File: src/rtl/ram_arbiter_pkg.sv
// Shared types and constants for the data-RAM arbiter between the CPU and DMA ports.
// RAM geometry, owner encoding and a saturating-increment helper live here.
package ram_arbiter_pkg;

  localparam int RAM_DEPTH  = 1024;
  localparam int RAM_ADDR_W = $clog2(RAM_DEPTH);
  localparam int DATA_W     = 8;
  localparam int CNT_W      = 4;

  typedef enum logic [1:0] {
    OWN_NONE = 2'd0,
    OWN_CPU  = 2'd1,
    OWN_DMA  = 2'd2
  } arb_owner_t;

  function automatic logic [CNT_W-1:0] sat_inc(input logic [CNT_W-1:0] value,
                                               input logic [CNT_W-1:0] limit);
    return (value >= limit) ? limit : value + 1'b1;
  endfunction

endpackage

File: src/rtl/ram_arbiter.sv
// Single-port RAM arbiter: CPU priority with a bounded DMA burst lock and a
// DMA starvation guarantee. Grants are combinational, read valids are registered.
module ram_arbiter
  import ram_arbiter_pkg::*;
#(
  parameter int MAX_WAIT  = 4,
  parameter int MAX_BURST = 8
) (
  input  logic                  clk,
  input  logic                  rst,
  input  logic                  cpu_req,
  input  logic                  cpu_we,
  input  logic [RAM_ADDR_W-1:0] cpu_addr,
  input  logic [DATA_W-1:0]     cpu_wdata,
  output logic                  cpu_gnt,
  output logic                  cpu_rvalid,
  output logic [DATA_W-1:0]     cpu_rdata,
  input  logic                  dma_req,
  input  logic                  dma_we,
  input  logic                  dma_lock,
  input  logic [RAM_ADDR_W-1:0] dma_addr,
  input  logic [DATA_W-1:0]     dma_wdata,
  output logic                  dma_gnt,
  output logic                  dma_rvalid,
  output logic [DATA_W-1:0]     dma_rdata,
  output logic                  ram_cs,
  output logic                  ram_we,
  output logic [RAM_ADDR_W-1:0] ram_addr,
  output logic [DATA_W-1:0]     ram_wdata,
  input  logic [DATA_W-1:0]     ram_rdata,
  output logic [1:0]            arb_owner
);

  localparam logic [CNT_W-1:0] WAIT_LIM  = CNT_W'(MAX_WAIT);
  localparam logic [CNT_W-1:0] BURST_LIM = CNT_W'(MAX_BURST);

  logic [CNT_W-1:0] wait_cnt_reg, wait_cnt_next;
  logic [CNT_W-1:0] burst_cnt_reg, burst_cnt_next;
  logic             cpu_rvalid_reg, dma_rvalid_reg;
  arb_owner_t       owner;
  logic             lock_active;

  // The lock only holds once a burst has started and until it reaches its cap.
  assign lock_active = dma_lock && (burst_cnt_reg != '0) && (burst_cnt_reg < BURST_LIM);

  always_comb begin
    owner = OWN_NONE;
    if (rst)
      owner = OWN_NONE;
    else if (dma_req && lock_active)
      owner = OWN_DMA;
    else if (dma_req && (wait_cnt_reg == WAIT_LIM))
      owner = OWN_DMA;
    else if (cpu_req)
      owner = OWN_CPU;
    else if (dma_req)
      owner = OWN_DMA;
  end

  assign cpu_gnt   = (owner == OWN_CPU);
  assign dma_gnt   = (owner == OWN_DMA);
  assign arb_owner = owner;

  always_comb begin
    ram_cs    = 1'b0;
    ram_we    = 1'b0;
    ram_addr  = '0;
    ram_wdata = '0;
    case (owner)
      OWN_CPU: begin
        ram_cs    = 1'b1;
        ram_we    = cpu_we;
        ram_addr  = cpu_addr;
        ram_wdata = cpu_wdata;
      end
      OWN_DMA: begin
        ram_cs    = 1'b1;
        ram_we    = dma_we;
        ram_addr  = dma_addr;
        ram_wdata = dma_wdata;
      end
      default: ;
    endcase
  end

  always_comb begin
    wait_cnt_next  = '0;
    burst_cnt_next = '0;
    if (dma_req && !dma_gnt)
      wait_cnt_next = sat_inc(wait_cnt_reg, WAIT_LIM);
    if (dma_gnt && dma_lock)
      burst_cnt_next = sat_inc(burst_cnt_reg, BURST_LIM);
  end

  always_ff @(posedge clk or posedge rst) begin
    if (rst) begin
      wait_cnt_reg   <= '0;
      burst_cnt_reg  <= '0;
      cpu_rvalid_reg <= 1'b0;
      dma_rvalid_reg <= 1'b0;
    end else begin
      wait_cnt_reg   <= wait_cnt_next;
      burst_cnt_reg  <= burst_cnt_next;
      cpu_rvalid_reg <= cpu_gnt && !cpu_we;
      dma_rvalid_reg <= dma_gnt && !dma_we;
    end
  end

  // Both requesters see the raw RAM output; rvalid tells each whose data it is.
  assign cpu_rvalid = cpu_rvalid_reg;
  assign dma_rvalid = dma_rvalid_reg;
  assign cpu_rdata  = ram_rdata;
  assign dma_rdata  = ram_rdata;

endmodule

File: config.mk
export PLATFORM = ihp-sg13g2
export DESIGN_NAME = ram_arbiter
export DESIGN_NICKNAME = d
export VERILOG_FILES = /design/src/rtl/ram_arbiter_pkg.sv /design/src/rtl/ram_arbiter.sv
export SDC_FILE = /design/constraint.sdc
export NUM_CORES = 1
export LEC_CHECK = 0
export ABC_AREA = 1
export BUFFER_PORTS_ARGS = -buffer_cell sg13g2_buf_4
export CAP_MARGIN = 10
export CORE_AREA = 18 18 81 84
export DETAILED_ROUTE_END_ITERATION = 7
export DIE_AREA = 0 0 99 102
export PLACE_DENSITY = 0.84
export SETUP_SLACK_MARGIN = 0.2
export SLEW_MARGIN = 20
export SYNTH_ARGS = -nofsm -noshare
export SYNTH_HDL_FRONTEND = slang
export SYNTH_SLANG_ARGS = --single-unit
File: constraint.sdc
create_clock -name clk -period 1.7 [get_ports clk]
set_clock_uncertainty 0.05 [all_clocks]
set_input_delay 0.085 -clock clk [delete_from_list [all_inputs] [get_ports clk]]
set_output_delay 0.085 -clock clk [all_outputs]
set_load 0.01 [all_outputs]
After elaboration in Yosys (flattened, before gate mapping)
Index checks and enable logic that the tools add are counted.

word-level totals
  output and inout port bits = 42
  input bits = 51
  register bits after elaboration = 10
  word-level logic and storage cells = 38

cells by class
  equality and inequality tests = 3
  magnitude comparators = 3
  add/subtract/negate cells = 2
  multiplexer cells = 13
  reductions and logical operators = 13

operators with widths
  operator                                                                              number
  10-bit one-hot mux with 2 select lines                                                1
  4-bit two-way mux                                                                     4
  8-bit one-hot mux with 2 select lines                                                 1
  2-bit two-way mux                                                                     5
  4-bit by 1-bit adder with 4-bit output (second input constant)                        2
  1-bit logical AND                                                                     8
  4-bit by 3-bit equality test with 1-bit output (second input constant)                1
  4-bit by 3-bit greater-or-equal comparator with 1-bit output (second input constant)  1
  4-bit greater-or-equal comparator (second input constant)                             1
  4-bit < comparator (second input constant)                                            1
  4-bit nonzero test                                                                    1
  1-bit zero test                                                                       3
  2-bit by 1-bit equality test with 1-bit output (second input constant)                1
  2-bit equality test (second input constant)                                           1
  1-bit one-hot mux with 2 select lines                                                 1
  2-bit OR reduction                                                                    1
  1-bit two-way mux                                                                     1

Logic depth before layout (Yosys ltp)
Gate-level depths: netlist of the first run.

  depth in word-level cells = 10
  depth in mapped cells = 9
  gate-level depth less buffers = 8

Least setup slack after synthesis of the first run
No wires, ideal clock.

  path kind = reg-to-output
  start = reg burst_cnt_reg[0]
  end = out arb_owner[0]
  arrival = 730 ps
  buffers on the path = 2
  slack = 835 ps
  required time = 1565 ps
  cell stages (with the launch flop) = 8
  path through = dfrbpq_1 -> nor3_1 -> nor2_1 -> nor2_2 -> buf_2 -> nand2_2 -> inv_1 -> buf_1

between the ends
  word-level cells in the longest chain between the ends = 6
  elaborated cells on any way between the ends = 7
  those cells by class = 1 x order compare; 2 x mux; 4 x reduce/logical

ends and longest elaborated chain
  item                                                        line                text
  start, declared                                             ram_arbiter.sv:38   logic [CNT_W-1:0] burst_cnt_reg, burst_cnt_next;
  start signal, assigned                                      ram_arbiter.sv:103  burst_cnt_reg <= burst_cnt_next;
  branches (longest 2 deep; another with 4-bit < comparator)  n/a
  1-bit logical AND *                                         ram_arbiter.sv:44   assign lock_active = dma_lock && (burst_cnt_reg != '0) && (burst_cnt_reg < BURST_LIM);
  1-bit logical AND *                                         ram_arbiter.sv:50   else if (dma_req && lock_active)
  2-bit two-way mux *                                         ram_arbiter.sv:50
  2-bit two-way mux *                                         ram_arbiter.sv:48   if (rst)
  end, declared                                               ram_arbiter.sv:31   output logic [1:0] arb_owner

Mark *: on every way between the ends.

Worst setup path in the final report of the first run
  start = reg burst_cnt_reg[3]
  end = out ram_addr[1]

between the ends
  word-level cells in the longest chain between the ends = 8
  elaborated cells on any way between the ends = 10
  those cells by class = 1 x order compare; 2 x eq/ne; 3 x mux; 4 x reduce/logical

ends and longest elaborated chain
  item                                                                                   line               text
  branches (longest 2 deep; another with 4-bit < comparator)                             n/a
  1-bit logical AND *                                                                    ram_arbiter.sv:44
  1-bit logical AND *                                                                    ram_arbiter.sv:50
  2-bit two-way mux *                                                                    ram_arbiter.sv:50
  2-bit two-way mux *                                                                    ram_arbiter.sv:48
  2-bit equality test or 2-bit by 1-bit equality test with 1-bit output (tied branches)  ram_arbiter.sv:69  case (owner)
  10-bit one-hot mux with 2 select lines *                                               ram_arbiter.sv:69
  end, declared                                                                          ram_arbiter.sv:28  output logic [RAM_ADDR_W-1:0] ram_addr,

Marked as above.

==> flow_summary.yaml, run 1 <==
outcome:
  status: "finished, final reports clean"
finish:
  seq_area_um2: 441
  nFillCells: 225
  nets: 248
  largest_reg_flops: 4
  final_layout_size_suffix_gt1_share_pct: 43.9
  stdcell_area_mm2: 0.00245
  n_antenna_cell: 0
  multi_input_area_um2: 822
  syn2layout_area_growth_pct: 60.1
  finalNonFillerCells: 196
floorplan:
  die_area_mm2: 0.0101
  taps: 0
  dieWidth_um: 99
  fp.coreArea_mm2: 0.00401
  start_util_pct: 38.1
  io_pins: 93
  fp-row-count: 17
  die_h_um: 102
global_routing:
  grt_first_pass_wirelength_um: 7260
  antenna_found_initial: 0
  grt_usage_pct: 6.62
  grt_pass1_vias: 1040
  grt_max_degree: 9
  grt_remaining_overflow: 0
power:
  switching_power_mw: 0.119
  p_seq_share_pct: 53.8
  power.leakage_nw: 118
  internal-power_mw: 0.433
  combPwrFrac_pct: 31.3
  power_mw: 0.553
  ir_drop_uv: 1200
  p_sw_share_pct: 21.5
  pwr-share-clk_pct: 15.0
  pwr_density_cell_mw_per_mm2: 226
synth:
  yosysUniqueCellTypes: 18
  ys_top_cells_by_area: "dfrbpq_1, nand3_1, nand2_1, buf_1, nand2_2"
  avgSynthCellArea_um2: 11.2
  ys.flop_type: "dfrbpq_1"
  synth_commonest_cells: "nand3_1, nand2_1, buf_1"
  synth_seq_cells: 9
  yosysWarnings: 1
  netlist.area_leader.share_pct: 28.8
  netlist_area_mm2: 0.00153
  synthCells: 137
  yosysSeqAreaShare_pct: 28.8
  post-synth-top-count-cell: "nand3_1"
  synth_fp_nets: 188
  synth_top_area_cell: "dfrbpq_1"
cts:
  cts_inserted_buffers: 3
  clock_path_buffers: 2
  clk_latency_ps: 160
  cts_max_level: 1
  clock_sinks: 9
  cts_tree: "built"
  cts.reportedPaths.clkPinSlew_ps: 60
  clock-root-buffer: "buf_2"
min_path:
  min_path_cells: 3
  min_to: "wait_cnt_reg[2]$_DFF_PP0_"
  hold_path.class: "input port to flop"
  min_from: "dma_req"
critical_path:
  critPathLaunchType: "flop"
  startpoint: "burst_cnt_reg[3]$_DFF_PP0_"
  critical_path_required_ps: 1560
  rrSetupSlack_ps: 790
  worstRegToRegCells: 7
  rr_endpoint: "wait_cnt_reg[1]$_DFF_PP0_"
  crit_fanout: 8
  setup.worst_path.end_class: "output port"
  critPathKind: "flop to output port"
  rr_startpoint: "burst_cnt_reg[0]$_DFF_PP0_"
  crit_arrival_ps: 1170
detailed_routing:
  drt_iter0_drc: 65
  antenna_left: 0
  via_per_inst: 5.26
  detailroute.via_count: 1031
  avgRoutedWirePerCell_um: 24.3
  dr.pass1.iters: 4
  route.detailed.drc: 0
  drt-total-wl_um: 4760
place:
  port_buffers: 68
  dp_hpwl_um: 4160
  pre_cts_ws_ps: 531
  placed_area_mm2: 0.00238
  dp.cells: 190
  gp_congestion: 0.558
sta:
  worstMarginPinSlew_ps: 203
  setup_tns_ps: 0
  setup_viol: 0
  drv_slew: 0
  fanout_violations: 0
  relSlewSlack_pct: 91.9
  fin_ws_ps: 399
  finalHoldViolations: 0
  rsz0062_at_grt: "no"
  fin_crit_sh_pct: 76.6
  clock.fmax_ghz: 0.768
  fin_crit_ps: 1300
run:
  max-cap-violations: 0
==> power by group through the flow <==
stage | clock [mW] | sequential, mW | combinational [mW]
2_1_floorplan | 0 | 0.301 | 0.0771
3_3_place_gp | 0 | 0.301 | 0.165
3_5_place_dp | 0 | 0.302 | 0.170
4_1_cts | 0.0835 | 0.297 | 0.170
5_1_grt | 0.0910 | 0.297 | 0.186
6_report | 0.0826 | 0.297 | 0.173
==> cell usage in the layout, fill, tap and decap left out, drive strengths merged <==
cell type,n
nand2b,1
o21ai,1
dlygate4sd3,2
nand3,40
nor2b,5
inv,9
buf,82
nand2,31
a21o,1
nor2,10
nor3,3
a21oi,2
dfrbpq,9
==> repair_timing <==
| action | 4_1_cts | 5_1_grt |
|---|---|---|
| hold buffers | 0 | 2 |
| setup buffers | 0 | 0 |
| endpoints found under the hold margin | 0 | 2 |
| resized for setup | 0 | 2 |
| setup endpoints to repair | 0 | 2 |
==> layout make-up <==
cell class	count	share of cell area (%)
clock inverter	1	0.222
inverter	8	2.00
clock buffer	3	1.11
timing repair buffer	81	45.1
multi-input combinational	94	33.6
sequential	9	18.0
==> metal layers <==
metal,GRT usage (%),wire length (µm)
Metal5,0,0
Metal4,0.0940,115
Metal3,8.51,1760
Metal2,19.0,2880
==> logic make-up after synthesis <==
logic type / after synthesis / share of synthesized area [%]
AOI/OAI and AO/OA: 4 / 2.61
buffers and inverters: 34 / 17.4
and+or+nand+nor: 90 / 51.1
DFF: 9 / 28.8
==> worst max-delay path by stage <==
stage / endpoint / slack [ps] / cells after the start
after floorplan: arb_owner[0] / 840 / 7
after detailed placement: ram_addr[1] / 530 / 7
after global routing: ram_addr[1] / 240 / 9
final: ram_addr[1] / 400 / 10
after CTS: ram_addr[1] / 340 / 10
after global placement: ram_addr[5] / 590 / 7
==> critical path: stages, from the launching register on <==
cell      delay [ps]
dfrbpq_1         200
inv_4             30
nand2_2           60
nor2_2            60
nand2_2           50
nand2_2           70
buf_1            130
buf_2            140
nand3_1           90
nand2_1           70
buf_4            100
==> stage by stage <==
step	utilization, %	hold slack (ps)
2_1_floorplan	-	90.9
3_3_place_gp	59.4	120
3_5_place_dp	59.4	120
4_1_cts	60.2	4.46
5_1_grt	61.1	43.0
6_report	61.1	44.8
Power figures use the tool's default switching activity.
==> run 2, diff against run 1 <==
Settings changed: ABC_AREA 1 to 0, CORE_AREA 18 18 81 84 to default, CORE_UTILIZATION from default to 40, DIE_AREA 0 0 99 102 to default, PLACE_DENSITY 0.84 to 0.82.
Clock period 1.7 ns to 1.3 ns, I/O delays scaled along.
==> run 2 against run 1 <==
Compared with the run above:
- routed wire length is 4.1% higher
- sequential power up 31%
- critical path type unchanged
- highest routed layer unchanged
- global-route usage grew 0.16 points
- synthesized cell count down 7.3%
- first-iteration DRC count down 14%
- cell area up 13%
- utilization is 4.7 points higher
- largest cell class unchanged
- setup slack lost 340 ps
==> flow_summary.yaml, run 2 <==
outcome:
  status: "finished, final reports clean"
sta:
  clock.fmax_ghz: 0.805
  hold_ws_ps: 11.2
  setup_viol: 0
  setup_tns_ps: 0
  fanout_violations: 0
  drv_slew: 0
  finalHoldViolations: 0
  worstMarginPinSlew_ps: 240
  fin_crit_ps: 1240
  rsz0062_at_grt: "yes"
  fin_crit_sh_pct: 95.6
  relSlewSlack_pct: 90.4
floorplan:
  io_pins: 93
  fp-row-count: 17
  taps: 0
  dieWidth_um: 101
  fp.coreArea_mm2: 0.00419
  die_area_mm2: 0.0101
  die_h_um: 101
  start_util_pct: 41.2
detailed_routing:
  drt-total-wl_um: 4950
  drt_iter0_drc: 56
  antenna_left: 0
  dr.pass1.iters: 4
  route.detailed.drc: 0
  avgRoutedWirePerCell_um: 25.4
  detailroute.via_count: 992
  via_per_inst: 5.09
  route.metal4.wl_um: 102
  wl_metal2_um: 2830
  wl_metal3_um: 2020
min_path:
  min_path_cells: 3
  min_from: "dma_lock"
  hold_path.class: "input port to flop"
  min_to: "burst_cnt_reg[3]$_DFF_PP0_"
place:
  dp.cells: 178
  port_buffers: 68
  gp_congestion: 0.617
  dp_hpwl_um: 4240
global_routing:
  grt_max_degree: 9
  antenna_found_initial: 0
  grt_first_pass_wirelength_um: 7270
  grt_remaining_overflow: 0
  grt_usage_pct: 6.78
  grt_pass1_vias: 1051
cts:
  cts.reportedPaths.clkPinSlew_ps: 50
  clock_path_buffers: 2
  clock_sinks: 9
  clk_latency_ps: 160
  cts_max_level: 1
  cts_inserted_buffers: 3
  cts_tree: "built"
  clock-root-buffer: "buf_2"
finish:
  postLayoutCoreUtil_pct: 65.7
  largest_reg_flops: 4
  final_layout_size_suffix_gt1_share_pct: 49.2
  syn2layout_area_growth_pct: 59.7
  nets: 247
  final_cell_mix: "buf_4, and2_1, nor2b_1"
  n_antenna_cell: 0
  final_common_cell: "buf_4"
  finalNonFillerCells: 195
synth:
  netlist.area_leader.share_pct: 25.5
  synth_fp_nets: 178
  post-synth-top-count-cell: "buf_1"
  synth_top_area_cell: "dfrbpq_1"
  synth_seq_cells: 9
  yosysWarnings: 1
  netlist_area_mm2: 0.00173
  ys_top_cells_by_area: "dfrbpq_1, and2_1, mux2_1, nor2b_1, mux2_2"
  synth_xor_area_share_pct: 2.52
  synth-compound-area-share_pct: 3.99
  synth_commonest_cells: "buf_1, and2_1, nor2b_1"
  synth_simple_gate_area_share_pct: 31.9
  ys.flop_type: "dfrbpq_1"
  synth_comb_area_leader: "simple AND/OR/NAND/NOR gates"
  avgSynthCellArea_um2: 13.6
  yosysUniqueCellTypes: 25
  synthCells: 127
  synthMuxAreaShare_pct: 20.9
  yosysSeqAreaShare_pct: 25.5
critical_path:
  worstRegToRegCells: 7
  slowest_stage: "dfrbpq_2"
  rr_endpoint: "burst_cnt_reg[1]$_DFF_PP0_"
  path_buf_inv: 2
  crit_fanout: 8
  rr_startpoint: "burst_cnt_reg[2]$_DFF_PP0_"
  path_cells: "or3_1 -> and3_2 -> nor2_2 -> buf_8 -> mux2_2 -> buf_4"
  critPathLaunchType: "flop"
  rrSetupSlack_ps: 210
  crit_arrival_ps: 1130
  slowest_delay_ps: 190
  critPathKind: "flop to output port"
  critPathTopFamily: "simple AND/OR/NAND/NOR gates"
  setup.worst_path.end_class: "output port"
  critical_path_required_ps: 1190
power:
  power.leakage_nw: 117
  pwr_density_cell_mw_per_mm2: 279
  ir_drop_uv: 1180
run:
  max-cap-violations: 0
run 2: changes by cell type in the layout (fill, tap and decap cells not counted), moves of 4 or more:
cell      delta
and2_1      +20
buf_1        +8
buf_8        +4
dfrbpq_1     -7
dfrbpq_2     +7
inv_1        -4
mux2_1      +10
mux2_2       +9
nand2_1     -24
nand2_2      -6
nand3_1     -39
nor2_2       -4
nor2b_1     +15
run 2: area by class of cell:
cell class | instances | area (µm²)
fill | 225 | 1440
timing repair buffer | 89 | 1220
multi-input combinational | 89 | 1030
sequential | 9 | 454
clock buffer | 3 | 27.2
inverter | 4 | 23.6
clock inverter | 1 | 5.44
run 2: power by group:
group	switching [mW]	internal (mW)
Sequential	0.00450	0.386
Combinational	0.0913	0.180
Clock	0.0596	0.0481
run 2: stage by stage:
| stage | setup WS (ps) | cell area, µm² | power, mW |
|---|---|---|---|
| after global routing | -17.8 | 2760 | 0.800 |
| after detailed placement | 97.9 | 2540 | 0.646 |
| after global placement | 161 | 2540 | 0.638 |
| after CTS | 16.6 | 2680 | 0.766 |
| after floorplan | 333 | 1730 | 0.531 |
| final | 57.2 | 2760 | 0.769 |
run 2: cells by family after synthesis:
logic type | after synthesis
compound gates | 7
xor+xnor | 3
buf+inv | 29
flops | 9
mux | 19
simple gates | 60
run 2: routing by layer:
metal / global-route usage [%] / vias to the layer above / share of wire, %
Metal5: 0 / - / 0
Metal4: 0.249 / 0 / 2.1
Metal3: 9.65 / 26 / 41
Metal2: 18.4 / 432 / 57
Metal1: - / 534 / -
run 2: worst max-delay path by stage:
stage | startpoint | endpoint | slack, ps | cells past startpoint
floorplan | burst_cnt_reg[0]$_DFF_PP0_ | ram_addr[0] | 330 | 6
global placement | burst_cnt_reg[0]$_DFF_PP0_ | ram_addr[9] | 160 | 6
detailed placement | burst_cnt_reg[0]$_DFF_PP0_ | ram_addr[9] | 100 | 6
CTS | burst_cnt_reg[0]$_DFF_PP0_ | ram_addr[8] | 20 | 6
global route | burst_cnt_reg[0]$_DFF_PP0_ | ram_addr[9] | -20 | 6
finish | burst_cnt_reg[2]$_DFF_PP0_ | ram_addr[8] | 60 | 6
run 2: tightest hold or removal path: cells and delay by family:
| kind | cells | cell delay, ps |
|---|---|---|
| AO/OA/AOI/OAI | 1 | 40 |
| buffers and inverters | 1 | 60 |
| AND/OR/NAND/NOR | 1 | 30 |
run 2: timing repair:
action	CTS	global route
gates resized for setup	8	8
setup buffers	6	5
hold buffers	2	0
setup endpoints to repair	23	28
gates cloned	0	0
endpoints found under the hold margin	2	0
pin swaps	4	4
==> run 3, diff against run 2 <==
Settings changed: CORE_UTILIZATION 40 to 41, PLACE_DENSITY 0.82 to 0.84, REMOVE_ABC_BUFFERS from default to 1, SETUP_SLACK_MARGIN 0.2 to default.
==> run 3 against run 2 <==
Compared with the run above:
- final cell count is 2.1% lower
- hold slack better by 13 ps
- sequential power hardly changed
- critical path type unchanged
- via count decreased by 2.3%
- cell area down 1.9%
- non-clock buffer count fell by 4
- clock power about the same
- utilization up 3.8 points
- largest cell class unchanged
==> flow_summary.yaml, run 3 (synthesis gave the netlist of run 2 again) <==
sta:
  worstMarginPinSlew_ps: 283
  rsz0062_at_grt: "yes"
  hold_ws_ps: 24.5
  fanout_violations: 0
  fin_crit_ps: 1270
  clock.fmax_ghz: 0.788
  setup_viol: 0
  relSlewSlack_pct: 88.7
  fin_crit_sh_pct: 97.6
  drv_slew: 0
  finalHoldViolations: 0
place:
  dp_hpwl_um: 4250
  gp_congestion: 0.633
  port_buffers: 68
cts:
  cts.reportedPaths.clkPinSlew_ps: 60
  clock_path_buffers: 2
  clock-root-buffer: "buf_2"
  cts_max_level: 1
  clk_latency_ps: 160
  clock_sinks: 9
  cts_tree: "built"
  cts_inserted_buffers: 3
outcome:
  status: "finished, final reports clean"
power:
  ir_drop_uv: 1270
  pwr_density_cell_mw_per_mm2: 281
  power.leakage_nw: 105
  power_mw: 0.761
critical_path:
  critPathKind: "flop to output port"
  critical_path_required_ps: 1190
  setup.worst_path.end_class: "output port"
  rr_startpoint: "burst_cnt_reg[2]$_DFF_PP0_"
  crit_arrival_ps: 1150
  rr_endpoint: "burst_cnt_reg[2]$_DFF_PP0_"
  crit_fanout: 8
  rrSetupSlack_ps: 300
  worstRegToRegCells: 4
  critPathLaunchType: "flop"
finish:
  syn2layout_area_growth_pct: 56.6
  final_common_cell: "buf_4"
  nets: 243
  final_layout_size_suffix_gt1_share_pct: 47.6
  final_cell_mix: "buf_4, and2_1, nor2b_1"
  largest_reg_flops: 4
  n_antenna_cell: 0
min_path:
  min_path_cells: 3
  hold_path.class: "input port to flop"
  min_from: "dma_lock"
  min_to: "burst_cnt_reg[3]$_DFF_PP0_"
detailed_routing:
  avgRoutedWirePerCell_um: 25.9
  antenna_left: 0
  drt-total-wl_um: 4950
  route.detailed.drc: 0
  via_per_inst: 5.07
  dr.pass1.iters: 4
  detailroute.via_count: 969
  drt_iter0_drc: 50
floorplan:
  start_util_pct: 44.4
  io_pins: 93
  taps: 0
  fp-row-count: 16
  die_h_um: 99.9
  fp.coreArea_mm2: 0.00389
  die_area_mm2: 0.00998
  dieWidth_um: 99.9
global_routing:
  grt_usage_pct: 7.10
  grt_pass1_vias: 1074
  antenna_found_initial: 0
  grt_remaining_overflow: 0
  grt_max_degree: 9
  grt_first_pass_wirelength_um: 7570
run:
  max-cap-violations: 0
run 3: per-stage QoR:
step	utilization, %	cells	setup slack (ps)	instance area, µm²	TNS [ps]
floorplan	-	102	148	1490	0
global placement	65.3	179	187	2540	0
detailed placement	65.3	179	151	2540	0
CTS	67.3	185	9.53	2620	0
global route	69.5	191	-40.1	2710	-411
finish	69.5	191	30.9	2710	0
run 3: what timing repair did:
item	CTS	global route
setup endpoints to repair	14	20
pin swaps	0	3
hold buffers	2	0
setup buffers	0	6
hold endpoints to repair	2	0
gates resized for setup	3	8
run 3: routing by layer:
metal | GRT usage [%] | vias up | wire length (µm)
Metal1 | - | 528 | -
Metal5 | 0 | - | 0
Metal2 | 16.1 | 435 | 2430
Metal3 | 12.7 | 6 | 2520
Metal4 | 0 | 0 | 8
run 3: worst max path at each step:
stage / from / endpoint / slack, ps
finish: burst_cnt_reg[2]$_DFF_PP0_ / ram_wdata[0] / 30
global route: burst_cnt_reg[2]$_DFF_PP0_ / ram_wdata[0] / -40
CTS: burst_cnt_reg[0]$_DFF_PP0_ / ram_wdata[1] / 10
detailed placement: burst_cnt_reg[0]$_DFF_PP0_ / ram_addr[3] / 150
global placement: burst_cnt_reg[0]$_DFF_PP0_ / ram_addr[7] / 190
floorplan: burst_cnt_reg[0]$_DFF_PP0_ / ram_addr[7] / 150
run 3: worst max-delay path, cell delays in order (launching register included):
cell      delay, ps
dfrbpq_2        210
or3_1           160
and3_2          100
nor2_2          140
buf_8           130
mux2_2          180
buf_4            80
run 3: area by class of cell:
type | count | area [µm²]
sequential | 9 | 448
clock buffer | 3 | 27.2
fill | 182 | 1180
multi-input combinational | 89 | 1030
timing repair buffer | 85 | 1180
inverter | 4 | 21.8
clock inverter | 1 | 5.44
run 3: report_power, final:
part,internal (mW),switching [mW]
Combinational,0.178,0.0879
Sequential,0.384,0.00473
Clock,0.0481,0.0576
